==> config.mk <==
export PLATFORM = asap7
export DESIGN_NAME = mem_param_flat
export DESIGN_NICKNAME = d
export VERILOG_FILES = /design/src/rtl/mem_param_if.sv /design/src/rtl/mem_param.sv /design/src/flat_wrapper.sv
export SDC_FILE = /design/constraint.sdc
export NUM_CORES = 1
export LEC_CHECK = 0
export BUFFER_PORTS_ARGS = -buffer_cell BUFx3_ASAP7_75t_R
export CAP_MARGIN = 20
export CORE_UTILIZATION = 56
export CORNER = TC
export DETAILED_ROUTE_END_ITERATION = 8
export GPL_TIMING_DRIVEN = 0
export PLACE_DENSITY = 0.86
export SYNTH_ARGS = -nofsm -noshare
export SYNTH_HDL_FRONTEND = slang
export SYNTH_SLANG_ARGS = --single-unit
==> constraint.sdc <==
# times in ps, capacitances in fF
create_clock -name clk -period 407 [get_ports clk]
set_clock_uncertainty 20 [all_clocks]
set_input_delay 40.7 -clock clk [delete_from_list [all_inputs] [get_ports clk]]
set_output_delay 40.7 -clock clk [all_outputs]
set_load 2 [all_outputs]
==> src/rtl/mem_param_if.sv <==
// Request/response bus of the mem_param word memory.
// The master issues requests; the slave (the memory) returns a one-cycle
// response pulse together with read data and error status.
interface mem_param_if #(
  parameter int DATA_W = 8,
  parameter int ADDR_W = 5
);
  logic                  req_valid;
  logic                  req_ready;
  logic                  read;
  logic                  write;
  logic [ADDR_W-1:0]     addr;
  logic [DATA_W-1:0]     data_in;
  logic [DATA_W/8-1:0]   be;
  logic                  rsp_valid;
  logic [DATA_W-1:0]     data_out;
  logic                  err;
  logic [7:0]            err_count;
  logic                  busy;

  modport master (
    output req_valid, read, write, addr, data_in, be,
    input  req_ready, rsp_valid, data_out, err, err_count, busy
  );

  modport slave (
    input  req_valid, read, write, addr, data_in, be,
    output req_ready, rsp_valid, data_out, err, err_count, busy
  );
endinterface

==> src/rtl/mem_param.sv <==
// mem_param: single-port word memory with byte-enabled writes, latency-1
// registered reads, illegal-request detection with a saturating error
// counter, and an optional zero-fill sequence after reset.
module mem_param #(
  parameter int DATA_W       = 8,
  parameter int DEPTH        = 32,
  parameter int ADDR_W       = 5,
  parameter int CLEAR_ON_RST = 1
) (
  input  logic          clk,
  input  logic          rst,
  mem_param_if.slave    bus
);

  localparam int NBYTES = DATA_W / 8;

  typedef enum logic [0:0] {
    ST_CLEAR = 1'b0,
    ST_READY = 1'b1
  } state_t;

  // Reset lands in CLEAR only when a zero-fill is wanted.
  localparam state_t            RST_STATE = (CLEAR_ON_RST != 0) ? ST_CLEAR : ST_READY;
  localparam logic [ADDR_W-1:0] LAST_ADDR = ADDR_W'(DEPTH - 1);
  // One bit wider than the address so DEPTH == 2**ADDR_W is representable.
  localparam logic [ADDR_W:0]   DEPTH_X   = (ADDR_W + 1)'(DEPTH);

  // Replace only the enabled bytes of a stored word.
  function automatic logic [DATA_W-1:0] merge_bytes(
    input logic [DATA_W-1:0] old_word,
    input logic [DATA_W-1:0] new_word,
    input logic [NBYTES-1:0] byte_en
  );
    logic [DATA_W-1:0] merged;
    merged = old_word;
    for (int i = 0; i < NBYTES; i++) begin
      if (byte_en[i]) begin
        merged[8*i +: 8] = new_word[8*i +: 8];
      end else begin
        merged[8*i +: 8] = old_word[8*i +: 8];
      end
    end
    return merged;
  endfunction

  state_t              r_state;
  state_t              w_next_state;
  logic [ADDR_W-1:0]   r_clr_addr;
  logic [DATA_W-1:0]   r_mem [DEPTH];

  logic                r_rsp_valid;
  logic                r_err;
  logic [DATA_W-1:0]   r_data_out;
  logic [7:0]          r_err_count;

  logic                w_req_ready;
  logic                w_busy;
  logic                w_accept;
  logic                w_legal;
  logic                w_rd_en;
  logic                w_wr_en;
  logic                w_clr_en;
  logic [ADDR_W-1:0]   w_mem_idx;
  logic [DATA_W-1:0]   w_wr_word;

  // FSM state register: reset restarts any fill from the beginning.
  always_ff @(posedge clk or posedge rst) begin
    if (rst) begin
      r_state <= RST_STATE;
    end else begin
      r_state <= w_next_state;
    end
  end

  // FSM next state: CLEAR lasts exactly DEPTH cycles, READY is terminal.
  always_comb begin
    w_next_state = r_state;
    case (r_state)
      ST_CLEAR: begin
        if (r_clr_addr == LAST_ADDR) begin
          w_next_state = ST_READY;
        end else begin
          w_next_state = ST_CLEAR;
        end
      end
      ST_READY: w_next_state = ST_READY;
      default:  w_next_state = RST_STATE;
    endcase
  end

  // FSM outputs: ready is also held low while reset is asserted so no
  // request can slip in with CLEAR_ON_RST=0.
  always_comb begin
    w_req_ready = 1'b0;
    w_busy      = 1'b0;
    case (r_state)
      ST_CLEAR: begin
        w_req_ready = 1'b0;
        w_busy      = 1'b1;
      end
      ST_READY: begin
        if (rst) begin
          w_req_ready = 1'b0;
        end else begin
          w_req_ready = 1'b1;
        end
        w_busy = 1'b0;
      end
      default: begin
        w_req_ready = 1'b0;
        w_busy      = 1'b0;
      end
    endcase
  end

  // Fill address counter, advancing one word per CLEAR cycle.
  always_ff @(posedge clk or posedge rst) begin
    if (rst) begin
      r_clr_addr <= {ADDR_W{1'b0}};
    end else if (r_state == ST_CLEAR) begin
      if (r_clr_addr == LAST_ADDR) begin
        r_clr_addr <= {ADDR_W{1'b0}};
      end else begin
        r_clr_addr <= r_clr_addr + ADDR_W'(1);
      end
    end else begin
      r_clr_addr <= {ADDR_W{1'b0}};
    end
  end

  // Request decode: legality, access enables and the merged write word.
  always_comb begin
    w_accept = bus.req_valid && w_req_ready;
    if ((bus.read != bus.write) && ({1'b0, bus.addr} < DEPTH_X)) begin
      w_legal   = 1'b1;
      w_mem_idx = bus.addr;
    end else begin
      w_legal   = 1'b0;
      w_mem_idx = {ADDR_W{1'b0}};
    end
    w_rd_en = w_accept && w_legal && bus.read;
    w_wr_en = w_accept && w_legal && bus.write;
    if (r_state == ST_CLEAR) begin
      w_clr_en = !rst;
    end else begin
      w_clr_en = 1'b0;
    end
    w_wr_word = merge_bytes(r_mem[w_mem_idx], bus.data_in, bus.be);
  end

  // Storage array: no reset so that reset alone never alters contents.
  always_ff @(posedge clk) begin
    if (w_clr_en) begin
      r_mem[r_clr_addr] <= {DATA_W{1'b0}};
    end else if (w_wr_en) begin
      r_mem[w_mem_idx] <= w_wr_word;
    end
  end

  // Response path: pulses, read data and the saturating error counter.
  always_ff @(posedge clk or posedge rst) begin
    if (rst) begin
      r_rsp_valid <= 1'b0;
      r_err       <= 1'b0;
      r_data_out  <= {DATA_W{1'b0}};
      r_err_count <= 8'd0;
    end else begin
      r_rsp_valid <= w_accept;
      r_err       <= w_accept && !w_legal;
      if (w_rd_en) begin
        r_data_out <= r_mem[w_mem_idx];
      end
      if (w_accept && !w_legal && (r_err_count != 8'hFF)) begin
        r_err_count <= r_err_count + 8'd1;
      end
    end
  end

  assign bus.req_ready = w_req_ready;
  assign bus.busy      = w_busy;
  assign bus.rsp_valid = r_rsp_valid;
  assign bus.err       = r_err;
  assign bus.data_out  = r_data_out;
  assign bus.err_count = r_err_count;

endmodule

==> src/flat_wrapper.sv <==
// flat-port wrapper written by rule: the top's interface ports become plain ports
module mem_param_flat 
#(
  parameter int DATA_W       = 8,
  parameter int DEPTH        = 32,
  parameter int ADDR_W       = 5,
  parameter int CLEAR_ON_RST = 1
)
  (clk, rst, bus_req_valid, bus_read, bus_write, bus_addr, bus_data_in, bus_be, bus_req_ready, bus_rsp_valid, bus_data_out, bus_err, bus_err_count, bus_busy);
  mem_param_if #(.DATA_W(DATA_W), .ADDR_W(ADDR_W)) bus_i ();
  input  logic clk;
  input  logic rst;
  input wire logic [$bits(bus_i.req_valid)-1:0] bus_req_valid;
  input wire logic [$bits(bus_i.read)-1:0] bus_read;
  input wire logic [$bits(bus_i.write)-1:0] bus_write;
  input wire logic [$bits(bus_i.addr)-1:0] bus_addr;
  input wire logic [$bits(bus_i.data_in)-1:0] bus_data_in;
  input wire logic [$bits(bus_i.be)-1:0] bus_be;
  output wire logic [$bits(bus_i.req_ready)-1:0] bus_req_ready;
  output wire logic [$bits(bus_i.rsp_valid)-1:0] bus_rsp_valid;
  output wire logic [$bits(bus_i.data_out)-1:0] bus_data_out;
  output wire logic [$bits(bus_i.err)-1:0] bus_err;
  output wire logic [$bits(bus_i.err_count)-1:0] bus_err_count;
  output wire logic [$bits(bus_i.busy)-1:0] bus_busy;
  assign bus_i.req_valid = bus_req_valid;
  assign bus_i.read = bus_read;
  assign bus_i.write = bus_write;
  assign bus_i.addr = bus_addr;
  assign bus_i.data_in = bus_data_in;
  assign bus_i.be = bus_be;
  assign bus_req_ready = bus_i.req_ready;
  assign bus_rsp_valid = bus_i.rsp_valid;
  assign bus_data_out = bus_i.data_out;
  assign bus_err = bus_i.err;
  assign bus_err_count = bus_i.err_count;
  assign bus_busy = bus_i.busy;
  mem_param #(.DATA_W(DATA_W), .DEPTH(DEPTH), .ADDR_W(ADDR_W), .CLEAR_ON_RST(CLEAR_ON_RST)) u_core (.clk(clk), .rst(rst), .bus(bus_i));
endmodule
Word level (Yosys, flattened, before mapping)

Memory sizes are Yosys's and may differ from the RTL's.
Index checks and enable logic that the tools add are counted.

Memories: 1
Bits in writable memories: 256
Latch bits: 0
ROM bits: 0
Output and inout port bits: 20
Register bits: 24

Multipliers: 0
Bitwise gates (word level): 1
Add/subtract/negate cells: 2
Divide/modulo/power cells: 0
Shifts and indexed selects: 0
Multiplexer cells: 19
Reductions and logical operators: 9
$lt $le $gt $ge: 0
Equal/unequal tests: 3

Memory list:

| name         | words | width | read ports | clocked after memory_dff | write ports | line            | RTL |
|---|---|---|---|---|---|---|---|
| u_core.r_mem | 32    | 8     | 1          | 0                        | 1           | mem_param.sv:49 | `logic [DATA_W-1:0] r_mem [DEPTH];` |

Operator list:

| kind                | number |
|---|---|
| $mux 5              | 4 |
| $mux 8              | 2 |
| $mux 1              | 10 |
| $add 8x1->8 const B | 1 |
| $ne 8x8->1 const B  | 1 |
| $reduce_or 8->1     | 1 |
| $logic_and 1x1->1   | 6 |
| $pmux 1 s2          | 3 |
| $add 5x1->5 const B | 1 |
| $eq 5x5->1 const B  | 1 |
| $logic_not 1->1     | 2 |
| $ne 1x1->1          | 1 |
| $not 1->1           | 1 |

Longest topological paths before layout

Gate-level depths: netlist (run 1).

Word-level depth: 10
Gate-level depth with buffers: 10
Depth with buffers taken out: 8

Least setup slack after synthesis (run 1)

OpenSTA, ideal clock, no wires.

Path kind: reg-to-reg
Start: register u_core.r_state
End: memory u_core.r_mem[14][6]
Slack: 28.1 ps
Required time: 367.2 ps
Arrival: 339.2 ps
Stages on the path, launching flop included: 10
Period minus slack after synthesis: 378.9 ps
Cell sequence: DFFASRHQNx1 -> BUFx6f -> NOR2x2 -> AND4x1 -> BUFx3 -> AND4x2 -> OA21x2 -> BUFx4f -> AND2x2 -> AO21x1

Longest elaborated chain between the ends: 10

Ends and longest elaborated chain:

| item                                           | line               | RTL |
|---|---|---|
| start: declaration                             | mem_param.sv:46    | `state_t r_state;` |
| start signal: assignment                       | mem_param.sv:71    | `r_state <= w_next_state;` |
| $not 1->1                                      | n/a                |  |
| $pmux 1 s2 (*)                                 | mem_param.sv:96    | `case (r_state)` |
| net bus_req_ready                              | flat_wrapper.sv:19 | `output wire logic [$bits(bus_i.req_ready)-1:0] bus_req_ready;` |
| $logic_and 1x1->1 (*)                          | mem_param.sv:133   | `w_accept = bus.req_valid && w_req_ready;` |
| $logic_and 1x1->1 (*) (2 in a row)             | mem_param.sv:142   | `w_wr_en = w_accept && w_legal && bus.write;` |
| $mux 1 (*)                                     | mem_param.sv:155   | `end else if (w_wr_en) begin` |
| $mux 1 (*)                                     | mem_param.sv:153   | `if (w_clr_en) begin` |
| $mux 1 (not written as such) (*)               | mem_param.sv:156   | `r_mem[w_mem_idx] <= w_wr_word;` |
| $reduce_or 8->1 (no line)                      | n/a                |  |
| $mux 8 (no line), or another cell as far along | n/a                |  |
| end: declaration                               | mem_param.sv:49    |  |

Mark *: on every way through the listed nets, which the timed path passes. The rest lies on a longest branch.

Worst setup path after layout (run 1)

Start: register u_core.r_state
End: memory u_core.r_mem[14][7]

Longest elaborated chain between the ends: 10

Ends and longest elaborated chain:

| item                                           | line |
|---|---|
| $not 1->1                                      | n/a |
| $pmux 1 s2                                     | mem_param.sv:96 |
| $logic_and 1x1->1                              | mem_param.sv:133 |
| $logic_and 1x1->1 (2 in a row)                 | mem_param.sv:142 |
| $mux 1                                         | mem_param.sv:155 |
| $mux 1                                         | mem_param.sv:153 |
| $mux 1 (not written as such)                   | mem_param.sv:156 |
| $reduce_or 8->1 (no line)                      | n/a |
| $mux 8 (no line), or another cell as far along | n/a |

Several ways; a longest one is shown, not always the timed one.

==> metrics.md, run 1 <==
| Metric | Value |
|---|---|
| Final Wtd Congestion | 0.7343 |
| Max VDD drop | around 0.0027 V |
| Clock root cell | BUFx4 |
| Final hold vios | 0 |
| Max H-tree Level | 2 |
| Ys async rst share | 0.08571 |
| Worst R2R End | u_core.r_mem[14][7] |
| Post-Layout Cell Count | 2043 |
| Most frequent cells in the layout | 256 x DFFHQNx1, 235 x NOR2x1, 213 x AND2x2, 134 x AO21x2, 122 x INVx1 |
| Reg2reg path depth | 9 |
| Fill count | approximately 1.9k |
| TritonCTS clock tree | done |
| Post-Syn Area | 227.3 µm² |
| Num CTS Buffers | 35 |
| Vias in the first global route | 15.22k |
| Starting Density | 0.5663 |
| Mean Syn Cell Area | 0.1292 µm² |
| Post-synthesis instance total | 1759 |
| Die height | roughly 22 µm |
| N_diodes | 0 |
| CTS clk-pin slew, worst paths | 16 ps |
| Fin util | 0.6116 |
| 1st-pass router iterations | 4 |
| Status | finished, final reports clean |
| Setup TNS | 0 ps |
| Rel. slew slack | 0.2733 |
| Routed Antenna Nets | 0 |
| HPWL after detailed placement | 4.453 mm |
| RSZ-0062 raised after global routing | false |
| Largest net degree at the start of global routing | 26 |
| Worst path required time | 472 ps |
| Post-synthesis sequential area ratio | 0.3685 |
| Synthesis-to-layout area growth | 8.012% |
| Final setup margin | 5.154 ps |
| Power Density | between 7000 and 8000 nW/µm² |
| Post-placement cell area | 235.7 µm² |
| First-pass GRT wire length | 8.727 mm |
| Fin crit share | 0.9873 |
| Fin area | between 200 and 250 µm² |
| Fmax | roughly 2500 MHz |
| Rows | 74 |
| DIE AREA | 490.4 µm² |
| Worst hold path class | primary input to asynchronous set/reset pin |
| Worst setup SP type | flop |
| DP Worst Slack | -51.94 ps |
| Layout cell share with drive strength beyond 1 | 0.4528 |
| Post-route DRC | 0 |
| Count of different cell masters after synthesis | 42 |
| Bufs on Longest Clock Path | 3 |
| Setup crit start | u_core.r_state |
| Total number of vias | approximately 17k |
| Final WL | between 5 and 6 mm |
| Synth Warn # | 1 |
| Actual slew at the worst max-slew pin | 232.6 ps |
| #FFs+latches synth | 280 |
| Placed cell count | 1965 |
| GR Overflow Total | 0 |
| I/O Buffers | 35 |
| RR Startpoint | u_core.r_state |
| IO Pins | 39 |
| Maxcap violations | 0 |
| Crit-path max FO | 10 |
| Leading cell type in the layout, fill and taps excluded | DFFHQNx1 |
| WP data arrival | 467 ps |
| Worst-Skew Late Latency | between 90 and 100 ps |
| Leakage Power | about 220 nW |
| CTS Sinks | between 200 and 300 |
| Fin Hold WS | between 0.4 and 0.5 ps |
| Die width | approximately 22 µm |
| Drt via density | 8.400 |
| # setup viols final | 0 |
| Final Net Count | 1891 |
| R2R setup slack | 5 ps |
| Wire per inst | between 2 and 3 µm |
| GRT Overall Usage | 0.1463 |
| Main synth FF type | DFFHQNx1 |
| Detailed Route Iter0 Violations | 527 |
| Core Region | approximately 400 µm² |
| Post-layout min period | between 400 and 500 ps |
| Worst setup path end | u_core.r_mem[14][7] |
| Worst setup EP type | flop |
| Total power | 1.926 mW |
| Final slew viol count | 0 |
| CP Class | flop to flop |
==> timing repair <==
item / in CTS / in global routing
endpoints found under the setup margin: 0 / 40
hold buffers: 13 / 4
hold endpoints to repair: 43 / 7
setup buffers: 0 / 1
gates resized for setup: 0 / 13
==> synthesized netlist by cell type, types with 2 or more instances <==
master / n / area share
AO22x2: 48 / 0.031
NOR2x2: 2 / 0.0013
AO211x2: 25 / 0.026
AO31x2: 8 / 0.0082
DFFHQNx1: 256 / 0.33
AOI21x1: 3 / 0.0015
OAI21x1: 46 / 0.024
AO33x2: 2 / 0.0013
BUFx6f: 25 / 0.016
OA21x2: 23 / 0.010
AO32x1: 27 / 0.014
AO21x2: 134 / 0.060
BUFx2: 83 / 0.027
BUFx4f: 15 / 0.0077
OA31x2: 7 / 0.0067
AND4x1: 8 / 0.0036
AOI211x1: 7 / 0.0054
AND2x2: 213 / 0.082
NOR2x1: 235 / 0.090
AND5x1: 7 / 0.0036
OR2x2: 28 / 0.011
XNOR2x2: 4 / 0.0028
XOR2x2: 2 / 0.0014
AOI22x1: 8 / 0.0051
NAND2x1: 62 / 0.024
AO21x1: 97 / 0.037
AO221x1: 8 / 0.0051
AND4x2: 6 / 0.0031
INVx1: 121 / 0.023
BUFx3: 25 / 0.0096
OR5x1: 2 / 0.0010
OA211x2: 81 / 0.042
DFFASRHQNx1: 24 / 0.040
AND3x1: 79 / 0.030
OA33x2: 8 / 0.0051
OR3x1: 24 / 0.0092
==> area by class of cell <==
class                   instances  area [µm²]  area share
plain buffers                 149       14.00     0.05702
clock buffers                  59       8.150     0.03320
clock inverters                 1     0.04374   0.0001782
inverters                     122       5.351     0.02180
multi-input cells            1207       124.4      0.5069
flip-flops and latches        280       83.75      0.3412
well taps                     148       4.316     0.01758
tie cells                      24       1.050    0.004276
repair buffers                 53       4.389     0.01788
==> metal layers <==
layer  GRT usage  up-vias  wire (µm)
M7      0.006122        -          6
M6      0.001796        2          0
M5       0.02954        4        185
M4       0.04980      200        971
M3        0.3031     1613       2931
M2        0.3249     9137       1899
M1             -     6205          -
==> where the power goes <==
| group | switching, mW | internal (mW) | leakage [nW] |
|---|---|---|---|
| Clock | 0.291 | 0.363 | 10.5 |
| Sequential | 0.0454 | 0.838 | 62.4 |
| Combinational | 0.204 | 0.184 | 145 |
| Total | 0.540 | 1.39 | 217 |
==> critical path: stages (launching register included) <==
cell and delay, ps:
DFFASRHQNx1 64, BUFx6f 29, NOR2x2 25, AND4x2 48, BUFx3 32, AND4x2 47
OA21x2 38, BUFx4f 33, AND2x2 25, AO21x2 20
==> worst min-delay path by stage <==
stage                               to  slack (ps)  depth (start not counted)
6_report        u_core.bus.data_out[3]         0.4                          3
4_1_cts             u_core.r_mem[1][3]         0.4                          5
3_5_place_dp   u_core.bus.err_count[6]          44                          1
5_1_grt             u_core.r_mem[0][7]           2                          5
3_3_place_gp   u_core.bus.err_count[6]          44                          1
2_1_floorplan  u_core.bus.err_count[6]          40                          1
==> flip-flops by register name (all words and copies together) (netlist names) <==
signal and count:
u_core.bus.err_count 8, u_core.r_state 1, u_core.bus.err 1, u_core.bus.rsp_valid 1
u_core.r_clr_addr 5, u_core.r_mem 256, u_core.bus.data_out 8
==> cell families after synthesis <==
family | synth area share
compound gates | 0.2819
xor+xnor | 0.004234
buf+inv | 0.08404
simple gates | 0.2612
other cells | 0.0001925
flops | 0.3685
No activity file was read; power rests on OpenSTA's default activity.
==> run 2: changes to the inputs <==
==> constraint.sdc (replaced) <==
# times in ps, capacitances in fF
create_clock -name clk -period 407 [get_ports clk]
set_clock_uncertainty 20 [all_clocks]
set_input_delay 81.4 -clock clk [delete_from_list [all_inputs] [get_ports clk]]
set_output_delay 81.4 -clock clk [all_outputs]
set_load 2 [all_outputs]
==> metrics.md, run 2 (synthesized netlist as in run 1, its figures left out) <==
| Metric | Value |
|---|---|
| Status | finished, final reports clean |
| Power Density | 7895 nW/µm² (+0.64%) |
| Core Region | 401.4 µm² (unchanged) |
| Fin area | 244.2 µm² (-0.50%) |
| Die width | 22.15 µm (unchanged) |
| Post-route DRC | 0 (unchanged) |
| Routed Antenna Nets | 0 (unchanged) |
| R2R setup slack | 3 ps (-3 ps) |
| Final Net Count | 1876 (-0.79%) |
| Drt via density | 8.533 (+1.6%) |
| Largest net degree at the start of global routing | 26 (unchanged) |
| Die height | 22.15 µm (unchanged) |
| RR Startpoint | u_core.r_state |
| Worst path required time | 469 ps (-3 ps) |
| Final setup margin | 2.509 ps (-2.645 ps) |
| Starting Density | 0.5663 (unchanged) |
| Most frequent cells in the layout | 256 x DFFHQNx1, 235 x NOR2x1, 213 x AND2x2, 134 x AO21x2, 120 x INVx1 |
| Fin crit share | 0.9938 (+0.006499) |
| CP Class | flop to flop |
| Vias in the first global route | 15.16k (-0.40%) |
| WP data arrival | 467 ps (about the same) |
| Leading cell type in the layout, fill and taps excluded | DFFHQNx1 |
| First-pass GRT wire length | 8.715 mm (-0.14%) |
| Fmax | 2472 MHz (-0.65%) |
| Crit-path max FO | 10 (unchanged) |
| DIE AREA | 490.4 µm² (unchanged) |
| Synthesis-to-layout area growth | 7.467% |
| # setup viols final | 0 (unchanged) |
| CP peak stage delay | 64 ps (about the same) |
| Worst setup EP type | flop |
| Actual slew at the worst max-slew pin | 116.1 ps (-116.4 ps) |
| GR Overflow Total | 0 (unchanged) |
| IO Pins | 39 (unchanged) |
| N_diodes | 0 (unchanged) |
| DP Worst Slack | -48.56 ps (+3.378 ps) |
| Layout cell share with drive strength beyond 1 | 0.4469 (-0.005837) |
| TritonCTS clock tree | done |
| HPWL after detailed placement | 4.480 mm (+0.61%) |
| Rel. slew slack | 0.6372 (+0.3639) |
| Wire per inst | 2.979 µm (+1.5%) |
| CTS clk-pin slew, worst paths | 17 ps (about the same) |
| Num CTS Buffers | 35 (unchanged) |
| CP cell instances | BUFx6f -> NOR2x2 -> AND4x1 -> AO32x1 -> BUFx2 -> AND4x2 -> BUFx3 -> AND2x2 -> AO21x2 |
| CP max-delay cell | DFFASRHQNx1 |
| Final Wtd Congestion | 0.7542 (+2.7%) |
| Max VDD drop | 0.002932 V (+8.2%) |
| RSZ-0062 raised after global routing | true |
| Bufs on Longest Clock Path | 3 (unchanged) |
| GRT Overall Usage | 0.1471 (+0.0007681) |
| Final WL | 6.027 mm (+0.55%) |
| Worst-Skew Late Latency | 101 ps (+2 ps) |
| Top reg by flops | u_core.r_mem |
| Clock root cell | BUFx4 |
| Worst setup SP type | flop |
| Total number of vias | 17.26k (+0.59%) |
| Largest register FFs | 256 (unchanged) |
| Total power | 1.928 mW (+0.13%) |
| Maxcap violations | 0 (unchanged) |
| Max H-tree Level | 2 (unchanged) |
| Worst hold path class | primary input to asynchronous set/reset pin |
| 1st-pass router iterations | 7 (+3) |
| Reg2reg path depth | 9 (unchanged) |
| Worst R2R End | u_core.r_mem[7][5] |
| Final hold vios | 0 (unchanged) |
| Rows | 74 (unchanged) |
| CTS Sinks | 280 (unchanged) |
| Detailed Route Iter0 Violations | 642 (+22%) |
| I/O Buffers | 35 (unchanged) |
| Final slew viol count | 0 (unchanged) |
| Post-layout min period | 404.5 ps (+2.645 ps) |
| Post-placement cell area | 235.7 µm² (about the same) |
| Leakage Power | 216.3 nW (-0.54%) |
-- run 2: cell count changes in the layout (fill, tap and decap cells not counted), sizes merged --
cell  before  now
BUF      261  242
INV      123  122
-- run 2: cell type report --
| cell class | instances | area, µm² |
|---|---|---|
| Tap cell | 148 | 4.316 |
| Buffer | 149 | 13.91 |
| Fill cell | 1958 | 157.1 |
| Clock buffer | 55 | 8.092 |
| Inverter | 122 | 5.365 |
| Multi-Input combinational cell | 1207 | 124.4 |
| Tie cell | 24 | 1.050 |
| Sequential cell | 280 | 83.75 |
| Timing Repair Buffer | 38 | 3.353 |
-- run 2: critical path, delay by kind of cell (launching register included) --
family | cells | cell delay [ps]
DFF | 1 | 64
AOI/OAI and AO/OA | 2 | 48
and+or+nand+nor | 4 | 152
buffers and inverters | 3 | 98
-- run 2: stage by stage --
stage	utilization	TNS, ps	hold WS [ps]	std cells
global route	0.6085	-1.883	2.163	2023
detailed placement	0.5872	-9026	44.03	1965
global placement	0.5872	-8609	44.40	1965
finish	0.6085	0	4.994	2023
floorplan	-	0	40.17	1782
CTS	0.6077	0	3.794	2022
-- run 2: repair_timing --
item | CTS | global route
resized for setup | 0 | 8
endpoints found under the setup margin | 0 | 24
hold buffers | 2 | 0
endpoints found under the hold margin | 25 | 0
setup buffers | 0 | 1
-- run 2: how the worst max path moves through the flow --
stage          depth (start not counted)           start  slack (ps)                  end
6_report                               9  u_core.r_state           3   u_core.r_mem[7][5]
5_1_grt                                9  u_core.r_state        -0.8  u_core.r_mem[10][5]
4_1_cts                                8  u_core.r_state           3  u_core.r_mem[18][0]
3_5_place_dp                          10       bus_write         -49   u_core.r_mem[7][3]
3_3_place_gp                          11     bus_addr[0]         -46   u_core.r_mem[3][3]
2_1_floorplan                          9   bus_req_valid          20  u_core.r_mem[24][6]
-- run 2: power breakdown --
part           internal [mW]  switching (mW)  total, mW
logic                  0.182           0.203      0.385
clock network          0.367           0.292      0.659
registers              0.838          0.0462      0.884
-- run 2: routing by layer --
| layer | GRT usage | routed length, µm | share of wire |
|---|---|---|---|
| M3 | 0.2949 | 2855 | 0.47 |
| M5 | 0.03986 | 228 | 0.038 |
| M6 | 0 | 21 | 0.0035 |
| M4 | 0.04868 | 926 | 0.15 |
| M2 | 0.3315 | 1964 | 0.33 |
| M7 | 0.006353 | 30 | 0.0050 |
